[src/rtl/fetch_queue.sv]
// Instruction fetch front-end: owns the fetch PC, resolves opcode-11 jumps at fetch time
// and buffers {instruction, PC+1} pairs so decode can stall without refetching.
module fetch_queue #(
  parameter int                DEPTH    = 4,
  parameter int                ADDR_W   = 8,
  parameter int                INS_W    = 8,
  parameter logic [ADDR_W-1:0] RESET_PC = 8'h00
) (
  input  logic                     clk,
  input  logic                     reset,
  output logic [ADDR_W-1:0]        imem_addr,
  input  logic [INS_W-1:0]         imem_data,
  input  logic                     redirect_valid,
  input  logic [ADDR_W-1:0]        redirect_pc,
  output logic                     out_valid,
  input  logic                     out_ready,
  output logic [INS_W-1:0]         out_ins,
  output logic [ADDR_W-1:0]        out_pc1,
  output logic [$clog2(DEPTH):0]   count
);

  localparam int PTR_W = $clog2(DEPTH);
  localparam int CNT_W = PTR_W + 1;

  logic [PTR_W-1:0]  rd_ptr_q, rd_ptr_d;
  logic [PTR_W-1:0]  wr_ptr_q, wr_ptr_d;
  logic [CNT_W-1:0]  count_q, count_d;
  logic [ADDR_W-1:0] fetch_pc_q, fetch_pc_d;
  logic [ADDR_W-1:0] pc_plus1;
  logic              push, pop, is_jump;

  logic [INS_W-1:0]  ins_mem [DEPTH];
  logic [ADDR_W-1:0] pc1_mem [DEPTH];

  // A full queue never accepts a push even when the head pops in the same
  // cycle, which keeps out_ready off the instruction memory address path.
  always_comb begin
    pc_plus1   = fetch_pc_q + ADDR_W'(1);
    is_jump    = (imem_data[INS_W-1 -: 2] == 2'b11);
    push       = !redirect_valid && (count_q < CNT_W'(DEPTH));
    pop        = (count_q != '0) && out_ready && !redirect_valid;
    rd_ptr_d   = rd_ptr_q;
    wr_ptr_d   = wr_ptr_q;
    count_d    = count_q;
    fetch_pc_d = fetch_pc_q;
    if (redirect_valid) begin
      rd_ptr_d   = '0;
      wr_ptr_d   = '0;
      count_d    = '0;
      fetch_pc_d = redirect_pc;
    end else begin
      if (push) begin
        wr_ptr_d   = wr_ptr_q + PTR_W'(1);
        fetch_pc_d = is_jump ? {fetch_pc_q[ADDR_W-1:6], imem_data[5:0]} : pc_plus1;
      end
      if (pop) begin
        rd_ptr_d = rd_ptr_q + PTR_W'(1);
      end
      case ({push, pop})
        2'b10:   count_d = count_q + CNT_W'(1);
        2'b01:   count_d = count_q - CNT_W'(1);
        default: count_d = count_q;
      endcase
    end
  end

  always_ff @(posedge clk or negedge reset) begin
    if (!reset) begin
      rd_ptr_q   <= '0;
      wr_ptr_q   <= '0;
      count_q    <= '0;
      fetch_pc_q <= RESET_PC;
    end else begin
      rd_ptr_q   <= rd_ptr_d;
      wr_ptr_q   <= wr_ptr_d;
      count_q    <= count_d;
      fetch_pc_q <= fetch_pc_d;
    end
  end

  // Storage needs no reset: entries are only visible through count.
  always_ff @(posedge clk) begin
    if (push) begin
      ins_mem[wr_ptr_q] <= imem_data;
      pc1_mem[wr_ptr_q] <= pc_plus1;
    end
  end

  always_comb begin
    imem_addr = fetch_pc_q;
    count     = count_q;
    out_valid = (count_q != '0);
    out_ins   = out_valid ? ins_mem[rd_ptr_q] : '0;
    out_pc1   = out_valid ? pc1_mem[rd_ptr_q] : '0;
  end

endmodule

[config.mk]
export PLATFORM = ihp-sg13g2
export DESIGN_NAME = fetch_queue
export DESIGN_NICKNAME = d
export VERILOG_FILES = /design/src/rtl/fetch_queue.sv
export SDC_FILE = /design/constraint.sdc
export NUM_CORES = 1
export LEC_CHECK = 0
export ABC_AREA = 1
export BUFFER_PORTS_ARGS = -buffer_cell sg13g2_buf_2
export CORE_UTILIZATION = 52
export DETAILED_ROUTE_END_ITERATION = 7
export HOLD_SLACK_MARGIN = 0.06
export PLACE_DENSITY_LB_ADDON = 0.3
export SYNTH_ARGS = -nofsm -noshare
export SYNTH_HDL_FRONTEND = slang
export SYNTH_SLANG_ARGS = --single-unit
[constraint.sdc]
create_clock -name clk -period 0.9 [get_ports clk]
set_input_delay 0.045 -clock clk [delete_from_list [all_inputs] [get_ports clk]]
set_output_delay 0.045 -clock clk [all_outputs]
set_load 0.005 [all_outputs]
==> summary.txt, run 1 <==
Outcome = complete, but fails checks
Failing checks = max-fanout violations, negative setup slack
DR pass1 iterations = 5
Die Wd = 153 um
Hold depth = 5
Leakage power = 0.266 uW
Post-route ant nets = 0
Worst slew margin = 0.903
PwrDens = 1370 nW/um2
Routed WL = 22000 um
Reg2reg setup slack = -0.23 ns
XOR/XNOR Fraction of Synth Area = 0.00806
GRT busiest layer = Metal2
Drt wl/cell = 31.6 um
Sw Ratio = 0.292
Mapped cell area = 7200 um2
Pins over their fanout limit = 1
Count of final setup violators = 95
Crit path largest cell delay = 0.21 ns
Syn. warnings = 1
Register area share after synthesis = 0.538
Synth cell types = 26
DIE HEIGHT = 153 um
Hpwl dp = 11300 um
Most common cell after layout, fill and taps aside = dfrbpq_1
Post-synthesis mux area share = 0.00504
Min-Delay Endpoint = wr_ptr_q[0]
Net load switching power = 4570 uW
Pin count of the biggest net entering global routing = 17
Via density = 6.42
Internal power = 11100 uW
Post-Syn Instances = 456
Unrepaired setup endpoints after global routing = yes
Critical setup path kind = register to primary output
Simple-gate area share of the yosys netlist = 0.174
Fin crit period = 1.22 ns
Hold Startpoint = redirect_valid
Crit-path max FO = 8
Worst R2R End = ins_mem[3][2]
Startpoint types = register
Critical path's slowest cell = dfrbpq_2
CTS Buf Count = 17
Family with the most delay on the worst path = buffers and inverters
Setup TNS = -14.05 ns
Placed instance area = 8630 um2
Slew Limit Fails = 0
Max VDD drop = 27200 uV
Final worst slack = -0.317 ns
Vias in the first global route = 4066
Main combinational cell family by area after synthesis = compound AO/OA/AOI/OAI gates
Global-route wire length before repair = 28100 um
Worst EP arrival = 1.17 ns
Total GRT Usage = 0.107
GRT overflow = 0
Layout Skew = 0.00776 ns
Metal3 Usage GRT = 0.134
Initial core utilization = 0.542
Initial antenna violation count = 0
Number of I/O port buffers = 47
Commonest cells after routing, fill and taps aside = dfrbpq_1 (72), a21oi_2 (67), buf_2 (64), tiehi (64), nor2_2 (55)
CTS tree = done
Clock sinks = 79
Worst-Margin Slew = 0.244 ns
Nets@finish = 702
Worst-path cell chain = inv_4, buf_4, buf_2, nand2b_1, nand3_1, a21oi_2, buf_2
Via count = 4459
Detailed Route Iter0 Violations = 426
Global routing usage on Metal2 = 0.297
Max-cap check violation count = 0
Hold WC Path Type = input pin to register
Antenna diodes = 0
R2R cell count = 9
Area growth from synthesis to layout = 58.0%
Synth Register Bits = 79
Htree depth = 4
CTS root buf = buf_4
Final Hold Fails = 0
Tap cells = 0
Metal4 Usage GRT = 0.0206
Util after Layout = 0.857
Core Area = 13300 um2
I/O pins = 48
Avg Inst Size Synth = 15.8 um2
Most frequent CP cell = buf_2
DRC = 0
Compound-Gate Fraction of Synth Area = 0.186
Highest Clock Rate = 0.822 GHz
Clock network fraction of design power = 0.167
Die area = 23300 um2
Crit path buf inv count = 4
Final worst path period share = 1.35
Skew-Pair Late Insertion Delay = 0.35 ns
Critical Path Sink Type = primary output
Finished Cell Area = 11400 um2
Clock Path Buffers = 2
Site Rows = 30
Gate power share = 0.356
Worst EP required = 0.85 ns
GP Congestion = 0.509
Clk slew on worst S/H paths = 0.04 ns
Origin of the critical flop-to-flop path = count[2]
Share of cells above drive strength 1 = 0.453
Seq pwr share = 0.476
## per-stage QoR
stage	hold slack (ns)	power (uW)	std cells	setup slack, ns
finish	0.120	15600	695	-0.317
global route	0.107	16300	695	-0.391
CTS	0.0484	14300	684	-0.230
detailed placement	0.242	10800	607	-0.0726
global placement	0.242	10600	607	-0.0238
floorplan	0.142	9170	519	-0.0528
## kinds of logic (layout without fill, tap and decap cells)
group,after synthesis,count (layout)
DFF,79,79
muxes,2,2
buffers and inverters,79,255
xor gates and xnor gates,4,4
other,1,64
AOI/OAI and AO/OA,142,142
and+or+nand+nor,149,149
## timing repair
item                                    4_1_cts  5_1_grt
setup buffers                                27       20
hold buffers                                 19        0
gates resized for setup                     139      122
pin swaps                                    34       35
endpoints found under the hold margin        46        0
endpoints found under the setup margin       49       97
## registers in the layout (all words and copies together), names as in the netlist
register and count:
ins_mem 32, wr_ptr_q 2, rd_ptr_q 2, imem_addr 8, count 3, pc1_mem 32
## worst register-to-register path, stage by stage, from the launching register on
cell and delay, ns:
dfrbpq_2 0.20, buf_8 0.09, nor2_2 0.09, inv_2 0.06
buf_1 0.09, nor3_2 0.11, buf_8 0.14, buf_16 0.09
nor2_2 0.03, a21oi_1 0.09
## power by group through the flow
stage / clock, uW / combinational [uW] / sequential [uW]
2_1_floorplan: 0 / 2050 / 7120
3_3_place_gp: 0 / 3420 / 7210
3_5_place_dp: 0 / 3540 / 7270
4_1_cts: 2500 / 4480 / 7290
5_1_grt: 2730 / 5990 / 7530
6_report: 2620 / 5570 / 7450
## routing by layer
metal,part of all wire,wire length (um),up-vias
Metal1,-,-,1988
Metal5,0,0,-
Metal4,0.13,2940,0
Metal3,0.33,7320,353
Metal2,0.53,11700,2118
## synthesized netlist by cell type
| cell | n | area, um2 |
|---|---|---|
| a21oi_1 | 91 | 826 |
| a21oi_2 | 2 | 29.0 |
| a221oi_1 | 5 | 72.6 |
| a22oi_1 | 9 | 97.6 |
| and2_1 | 2 | 18.1 |
| buf_1 | 14 | 102 |
| buf_2 | 3 | 27.2 |
| buf_8 | 9 | 212 |
| dfrbpq_1 | 79 | 3870 |
| inv_1 | 51 | 278 |
| inv_2 | 2 | 14.5 |
| mux2_1 | 2 | 36.3 |
| nand2_1 | 28 | 203 |
| nand2_2 | 3 | 32.7 |
| nand2b_1 | 29 | 263 |
| nand3_1 | 20 | 181 |
| nand4_1 | 1 | 10.9 |
| nor2_1 | 55 | 399 |
| nor2_2 | 4 | 43.5 |
| nor3_1 | 1 | 9.07 |
| nor3_2 | 5 | 81.6 |
| o21ai_1 | 35 | 318 |
| or2_1 | 1 | 9.07 |
| tiehi | 1 | 7.26 |
| xnor2_1 | 3 | 43.5 |
| xor2_1 | 1 | 14.5 |
## how the worst max path moves through the flow
stage,cells past startpoint,from,endpoint,slack [ns]
after global placement,5,rd_ptr_q[0],out_pc1[2],-0.02
after floorplan,7,imem_addr[0],pc1_mem[3][7],-0.05
after CTS,7,rd_ptr_q[0],out_pc1[5],-0.23
after detailed placement,6,imem_addr[0],pc1_mem[2][6],-0.07
final,7,rd_ptr_q[0],out_ins[4],-0.32
after global routing,7,rd_ptr_q[0],out_ins[4],-0.39
## final cells by class
cell class / instances / area (um2)
flip-flops and latches: 79 / 3880
inverters: 53 / 348
repair buffers: 170 / 2860
multi-input cells: 297 / 3320
clock buffers: 31 / 494
tie cells: 64 / 464
fillers: 367 / 1900
clock inverters: 1 / 5.44
Power figures use the tool's default switching activity.
==> run 2: changes to the inputs <==
- CORE_UTILIZATION: 52 -> 50
==> summary.txt, run 2 (synthesis gave the netlist of run 1 again) <==
Origin of the critical flop-to-flop path = count[2] (unchanged)
Final worst path period share = 1.34 (was 1.35)
GRT overflow = 0 (unchanged)
Most common cell after layout, fill and taps aside = dfrbpq_1 (unchanged)
Multi-input logic area = 3290 um2 (was 3320 um2)
Drt wl/cell = 28.7 um (was 31.6 um)
Max VDD drop = 43700 uV (was 27200 uV)
Worst-Margin Slew = 0.292 ns (was 0.244 ns)
Util after Layout = 0.803 (was 0.857)
Number of fill cells = 454 (was 367)
Skew-Pair Late Insertion Delay = 0.34 ns (was 0.35 ns)
I/O pins = 48 (unchanged)
Tap cells = 0 (unchanged)
Max-cap check violation count = 0 (unchanged)
Antenna diodes = 0 (unchanged)
Failing checks = max-fanout violations, negative setup slack (unchanged)
Via density = 6.16 (was 6.42)
Die Wd = 155 um (was 153 um)
Metal4 Usage GRT = 0.00743 (was 0.0206)
CTS root buf = buf_4 (unchanged)
Initial antenna violation count = 0 (unchanged)
Final worst slack = -0.303 ns (was -0.317 ns)
Clk slew on worst S/H paths = 0.04 ns (about the same)
Slew Limit Fails = 0 (unchanged)
Core Area = 14000 um2 (was 13300 um2)
Clock sinks = 79 (unchanged)
Global-route wire length before repair = 27700 um (was 28100 um)
Total GRT Usage = 0.103 (was 0.107)
GRT busiest layer = Metal2 (unchanged)
Via count = 4217 (was 4459)
Fin crit period = 1.20 ns (was 1.22 ns)
DR pass1 iterations = 5 (unchanged)
Nets@finish = 692 (was 702)
Clock Path Buffers = 2 (unchanged)
Number of I/O port buffers = 47 (unchanged)
Crit-path max FO = 8 (unchanged)
Hold WC Path Type = input pin to register (unchanged)
DRC = 0 (unchanged)
Vias in the first global route = 4025 (was 4066)
Metal2 wire length = 10400 um (was 11700 um)
Setup crit start = rd_ptr_q[0] (unchanged)
Pins over their fanout limit = 1 (unchanged)
Critical Path Sink Type = primary output (unchanged)
Worst EP required = 0.85 ns (about the same)
DIE HEIGHT = 155 um (was 153 um)
Hpwl dp = 10800 um (was 11300 um)
Commonest cells after routing, fill and taps aside = dfrbpq_1 (73), a21oi_2 (70), tiehi (64) (was dfrbpq_1 (72), a21oi_2 (67), buf_2 (64), tiehi (64), nor2_2 (55))
Area growth from synthesis to layout = 56.2% (was 58.0%)
Finished Cell Area = 11200 um2 (was 11400 um2)
PwrDens = 1360 nW/um2 (was 1370 nW/um2)
Die area = 24000 um2 (was 23300 um2)
Outcome = complete, but fails checks (unchanged)
CTS tree = done (unchanged)
R2R cell count = 9 (unchanged)
Layout Skew = 0.00466 ns (was 0.00776 ns)
Placed instance area = 8500 um2 (was 8630 um2)
Routed WL = 19600 um (was 22000 um)
Initial core utilization = 0.514 (was 0.542)
GP Congestion = 0.478 (was 0.509)
Unrepaired setup endpoints after global routing = yes (unchanged)
CTS Buf Count = 17 (unchanged)
Leakage power = 0.307 uW (was 0.266 uW)
Worst slew margin = 0.884 (was 0.903)
Post-route ant nets = 0 (unchanged)
Count of final setup violators = 94 (was 95)
Detailed Route Iter0 Violations = 492 (was 426)
Global routing usage on Metal2 = 0.287 (was 0.297)
Metal3 Usage GRT = 0.137 (was 0.134)
Htree depth = 4 (unchanged)
Site Rows = 31 (was 30)
Worst EP arrival = 1.16 ns (was 1.17 ns)
Reg2reg setup slack = -0.21 ns (was -0.23 ns)
Share of cells above drive strength 1 = 0.431 (was 0.453)
Highest Clock Rate = 0.831 GHz (was 0.822 GHz)
Pin count of the biggest net entering global routing = 17 (unchanged)
Register area = 3880 um2 (about the same)
Metal4 routed WL = 2090 um (was 2940 um)
Worst R2R End = count[1] (was ins_mem[3][2])
Critical setup path kind = register to primary output (unchanged)
Final Hold Fails = 0 (unchanged)
Metal3 wire length = 7090 um (was 7320 um)
CP endpoint = out_pc1[2] (was out_ins[4])
Startpoint types = register (unchanged)
[run 2: cell types whose count changed in the layout (fill, tap and decap cells not counted), moves of 4 or more]
cell    change
nor2_1     +10
nor2_2     -10
buf_2       -5
inv_2       -5
inv_1       +4
[run 2: report_power, final]
part / switching (uW) / internal [uW] / total [uW]
logic: 2670 / 2810 / 5470
clock network: 990 / 1520 / 2510
registers: 598 / 6750 / 7350
total: 4250 / 11100 / 15300
[run 2: area by class of cell]
type / instances / area share
Sequential cell: 79 / 0.345
Multi-Input combinational cell: 297 / 0.293
Timing Repair Buffer: 160 / 0.246
Clock buffer: 31 / 0.0439
Tie cell: 64 / 0.0413
Inverter: 53 / 0.0300
Clock inverter: 1 / 0.000484
[run 2: critical path, cell delays in order (launching register included)]
cell and delay (ns):
dfrbpq_2 0.21, inv_4 0.06, buf_16 0.09, buf_16 0.08
a21oi_1 0.12, o21ai_1 0.10, a21oi_2 0.08, buf_2 0.09
[run 2: worst min path at each step]
stage	from	endpoint	slack (ns)	cells past startpoint
after floorplan	reset	count[0]	0.14	0
after CTS	redirect_valid	wr_ptr_q[0]	0.05	5
after detailed placement	imem_data[6]	ins_mem[2][6]	0.24	3
after global routing	redirect_valid	count[2]	0.10	3
after global placement	imem_data[7]	ins_mem[2][7]	0.24	3
final	redirect_valid	wr_ptr_q[0]	0.12	5
[run 2: timing repair]
action	in CTS	in global routing
endpoints found under the hold margin	51	0
cloned	0	0
gates resized for setup	173	92
setup endpoints to repair	74	95
setup buffers	23	14
pin swaps	40	31
hold buffers	18	0
[run 2: per-stage QoR]
step           std cells  worst slack, ns  hold WS (ns)  setup TNS (ns)  power, uW
3_3_place_gp         604          -0.0144         0.242         -0.0647      10600
2_1_floorplan        519          -0.0528         0.142          -0.268       9170
5_1_grt              685           -0.373         0.103          -17.44      16000
6_report             685           -0.303         0.118          -12.42      15300
3_5_place_dp         604           -0.101         0.244           -1.78      10700
4_1_cts              675           -0.231        0.0466           -7.01      14400
[run 2: routing by layer]
metal / up-vias / share of wire
Metal1: 1963 / -
Metal2: 1965 / 0.53
Metal3: 281 / 0.36
Metal4: 8 / 0.11
Metal5: - / 0.0026
==> run 3: changes to the inputs <==
- BUFFER_PORTS_ARGS: -buffer_cell sg13g2_buf_2 -> not set
- DONT_BUFFER_PORTS: not set -> 1
==> summary.txt, run 3 (synthesis gave the netlist of run 1 again) <==
PwrDens = 1370 nW/um2 (was 1360 nW/um2)
Crit-path max FO = 7 (was 8)
CTS Buf Count = 17 (unchanged)
Total GRT Usage = 0.0940 (was 0.103)
Failing checks = max-fanout violations, negative setup slack (unchanged)
Clk slew on worst S/H paths = 0.04 ns (about the same)
Final worst slack = -0.202 ns (was -0.303 ns)
Final Hold Fails = 0 (unchanged)
GRT overflow = 0 (unchanged)
Util after Layout = 0.776 (was 0.803)
Slew Limit Fails = 0 (unchanged)
Number of fill cells = 505 (was 454)
Hpwl dp = 10700 um (was 10800 um)
Via density = 6.10 (was 6.16)
Fin crit period = 1.10 ns (was 1.20 ns)
Placed instance area = 8020 um2 (was 8500 um2)
Finished Cell Area = 10900 um2 (was 11200 um2)
Worst-Margin Slew = 0.232 ns (was 0.292 ns)
Htree depth = 4 (unchanged)
Layout Skew = 0.00808 ns (was 0.00466 ns)
Site Rows = 31 (unchanged)
Antenna diodes = 0 (unchanged)
Worst EP required = 0.85 ns (about the same)
Hold WC Path Type = input pin to register (unchanged)
Worst slew margin = 0.907 (was 0.884)
Detailed Route Iter0 Violations = 226 (was 492)
Highest Clock Rate = 0.908 GHz (was 0.831 GHz)
Drt wl/cell = 28.1 um (was 28.7 um)
DIE HEIGHT = 155 um (unchanged)
Area growth from synthesis to layout = 50.9% (was 56.2%)
Number of I/O port buffers = 0 (was 47)
Tap cells = 0 (unchanged)
I/O pins = 48 (unchanged)
Setup TNS = -12.47 ns (was -12.42 ns)
Initial antenna violation count = 0 (unchanged)
Routed WL = 18400 um (was 19600 um)
Critical Path Sink Type = primary output (unchanged)
Clock Path Buffers = 2 (unchanged)
Pin count of the biggest net entering global routing = 17 (unchanged)
Global-route wire length before repair = 25300 um (was 27700 um)
Max VDD drop = 17300 uV (was 43700 uV)
Post-route ant nets = 0 (unchanged)
GP Congestion = 0.469 (was 0.478)
Skew-Pair Late Insertion Delay = 0.34 ns (about the same)
Most common cell after layout, fill and taps aside = a21oi_2 (was dfrbpq_1)
Startpoint types = register (unchanged)
Critical setup path kind = register to primary output (unchanged)
Core Area = 14000 um2 (unchanged)
Vias in the first global route = 3742 (was 4025)
DR pass1 iterations = 4 (was 5)
Die Wd = 155 um (unchanged)
Leakage power = 0.320 uW (was 0.307 uW)
CTS root buf = buf_4 (unchanged)
Clock sinks = 79 (unchanged)
Worst EP arrival = 1.06 ns (was 1.16 ns)
Via count = 3982 (was 4217)
CTS tree = done (unchanged)
Nets@finish = 662 (was 692)
Max-cap check violation count = 0 (unchanged)
Initial core utilization = 0.514 (unchanged)
Pins over their fanout limit = 1 (unchanged)
Outcome = complete, but fails checks (unchanged)
Die area = 24000 um2 (unchanged)
Share of cells above drive strength 1 = 0.421 (was 0.431)
Commonest cells after routing, fill and taps aside = a21oi_2 (78), dfrbpq_1 (74), tiehi (64) (was dfrbpq_1 (73), a21oi_2 (70), tiehi (64))
Worst slack at placement = -0.103 ns (was -0.101 ns)
Hold WS = 0.110 ns (was 0.118 ns)
Unrepaired setup endpoints after global routing = yes (unchanged)
Final worst path period share = 1.22 (was 1.34)
Count of final setup violators = 93 (was 94)
DRC = 0 (unchanged)
[run 3: what timing repair did]
item | 4_1_cts | 5_1_grt
setup buffers | 27 | 18
hold buffers | 19 | 0
pin swaps | 32 | 33
endpoints found under the setup margin | 73 | 97
gates cloned | 0 | 0
gates resized for setup | 187 | 97
endpoints found under the hold margin | 61 | 0
[run 3: layout make-up]
cell class | count | area (um2) | area share
Sequential cell | 79 | 3880 | 0.357
Clock buffer | 29 | 479 | 0.0441
Multi-Input combinational cell | 297 | 3350 | 0.309
Clock inverter | 1 | 5.44 | 0.000501
Timing Repair Buffer | 130 | 2350 | 0.216
Inverter | 53 | 332 | 0.0306
Tie cell | 64 | 464 | 0.0427
[run 3: final timing paths]
kind | startpoint | to | slack, ns | cells after the start
min in group asynchronous | reset | rd_ptr_q[1] | 0.49 | 2
min reg2reg | pc1_mem[1][3] | pc1_mem[1][3] | 0.31 | 2
max in group asynchronous | reset | count[0] | 0.38 | 2
max reg2reg | count[2] | count[2] | -0.19 | 8
min | redirect_valid | wr_ptr_q[0] | 0.11 | 6
max | rd_ptr_q[1] | out_ins[6] | -0.20 | 5
[run 3: critical path: stages, from the launching register on]
cell      delay, ns
dfrbpq_2       0.21
inv_4          0.06
buf_2          0.12
a21oi_1        0.09
o21ai_1        0.12
a21oi_2        0.10
[run 3: report_power, final]
| part | internal [uW] | switching, uW |
|---|---|---|
| clock | 1490 | 989 |
| sequential | 6750 | 594 |
| combinational | 2520 | 2540 |
[run 3: per-layer routing]
layer,vias to the layer above,share of wire,global-route usage,wire [um]
Metal3,194,0.36,0.130,6650
Metal2,1888,0.58,0.260,10600
Metal5,-,0.0013,0,24
Metal1,1898,-,-,-
Metal4,2,0.060,0.00171,1100
[run 3: through the flow]
| stage | instances | total power [uW] |
|---|---|---|
| 3_5_place_dp | 559 | 10200 |
| 6_report | 653 | 14900 |
| 3_3_place_gp | 559 | 10100 |
| 4_1_cts | 635 | 14200 |
| 2_1_floorplan | 519 | 9170 |
| 5_1_grt | 653 | 15600 |
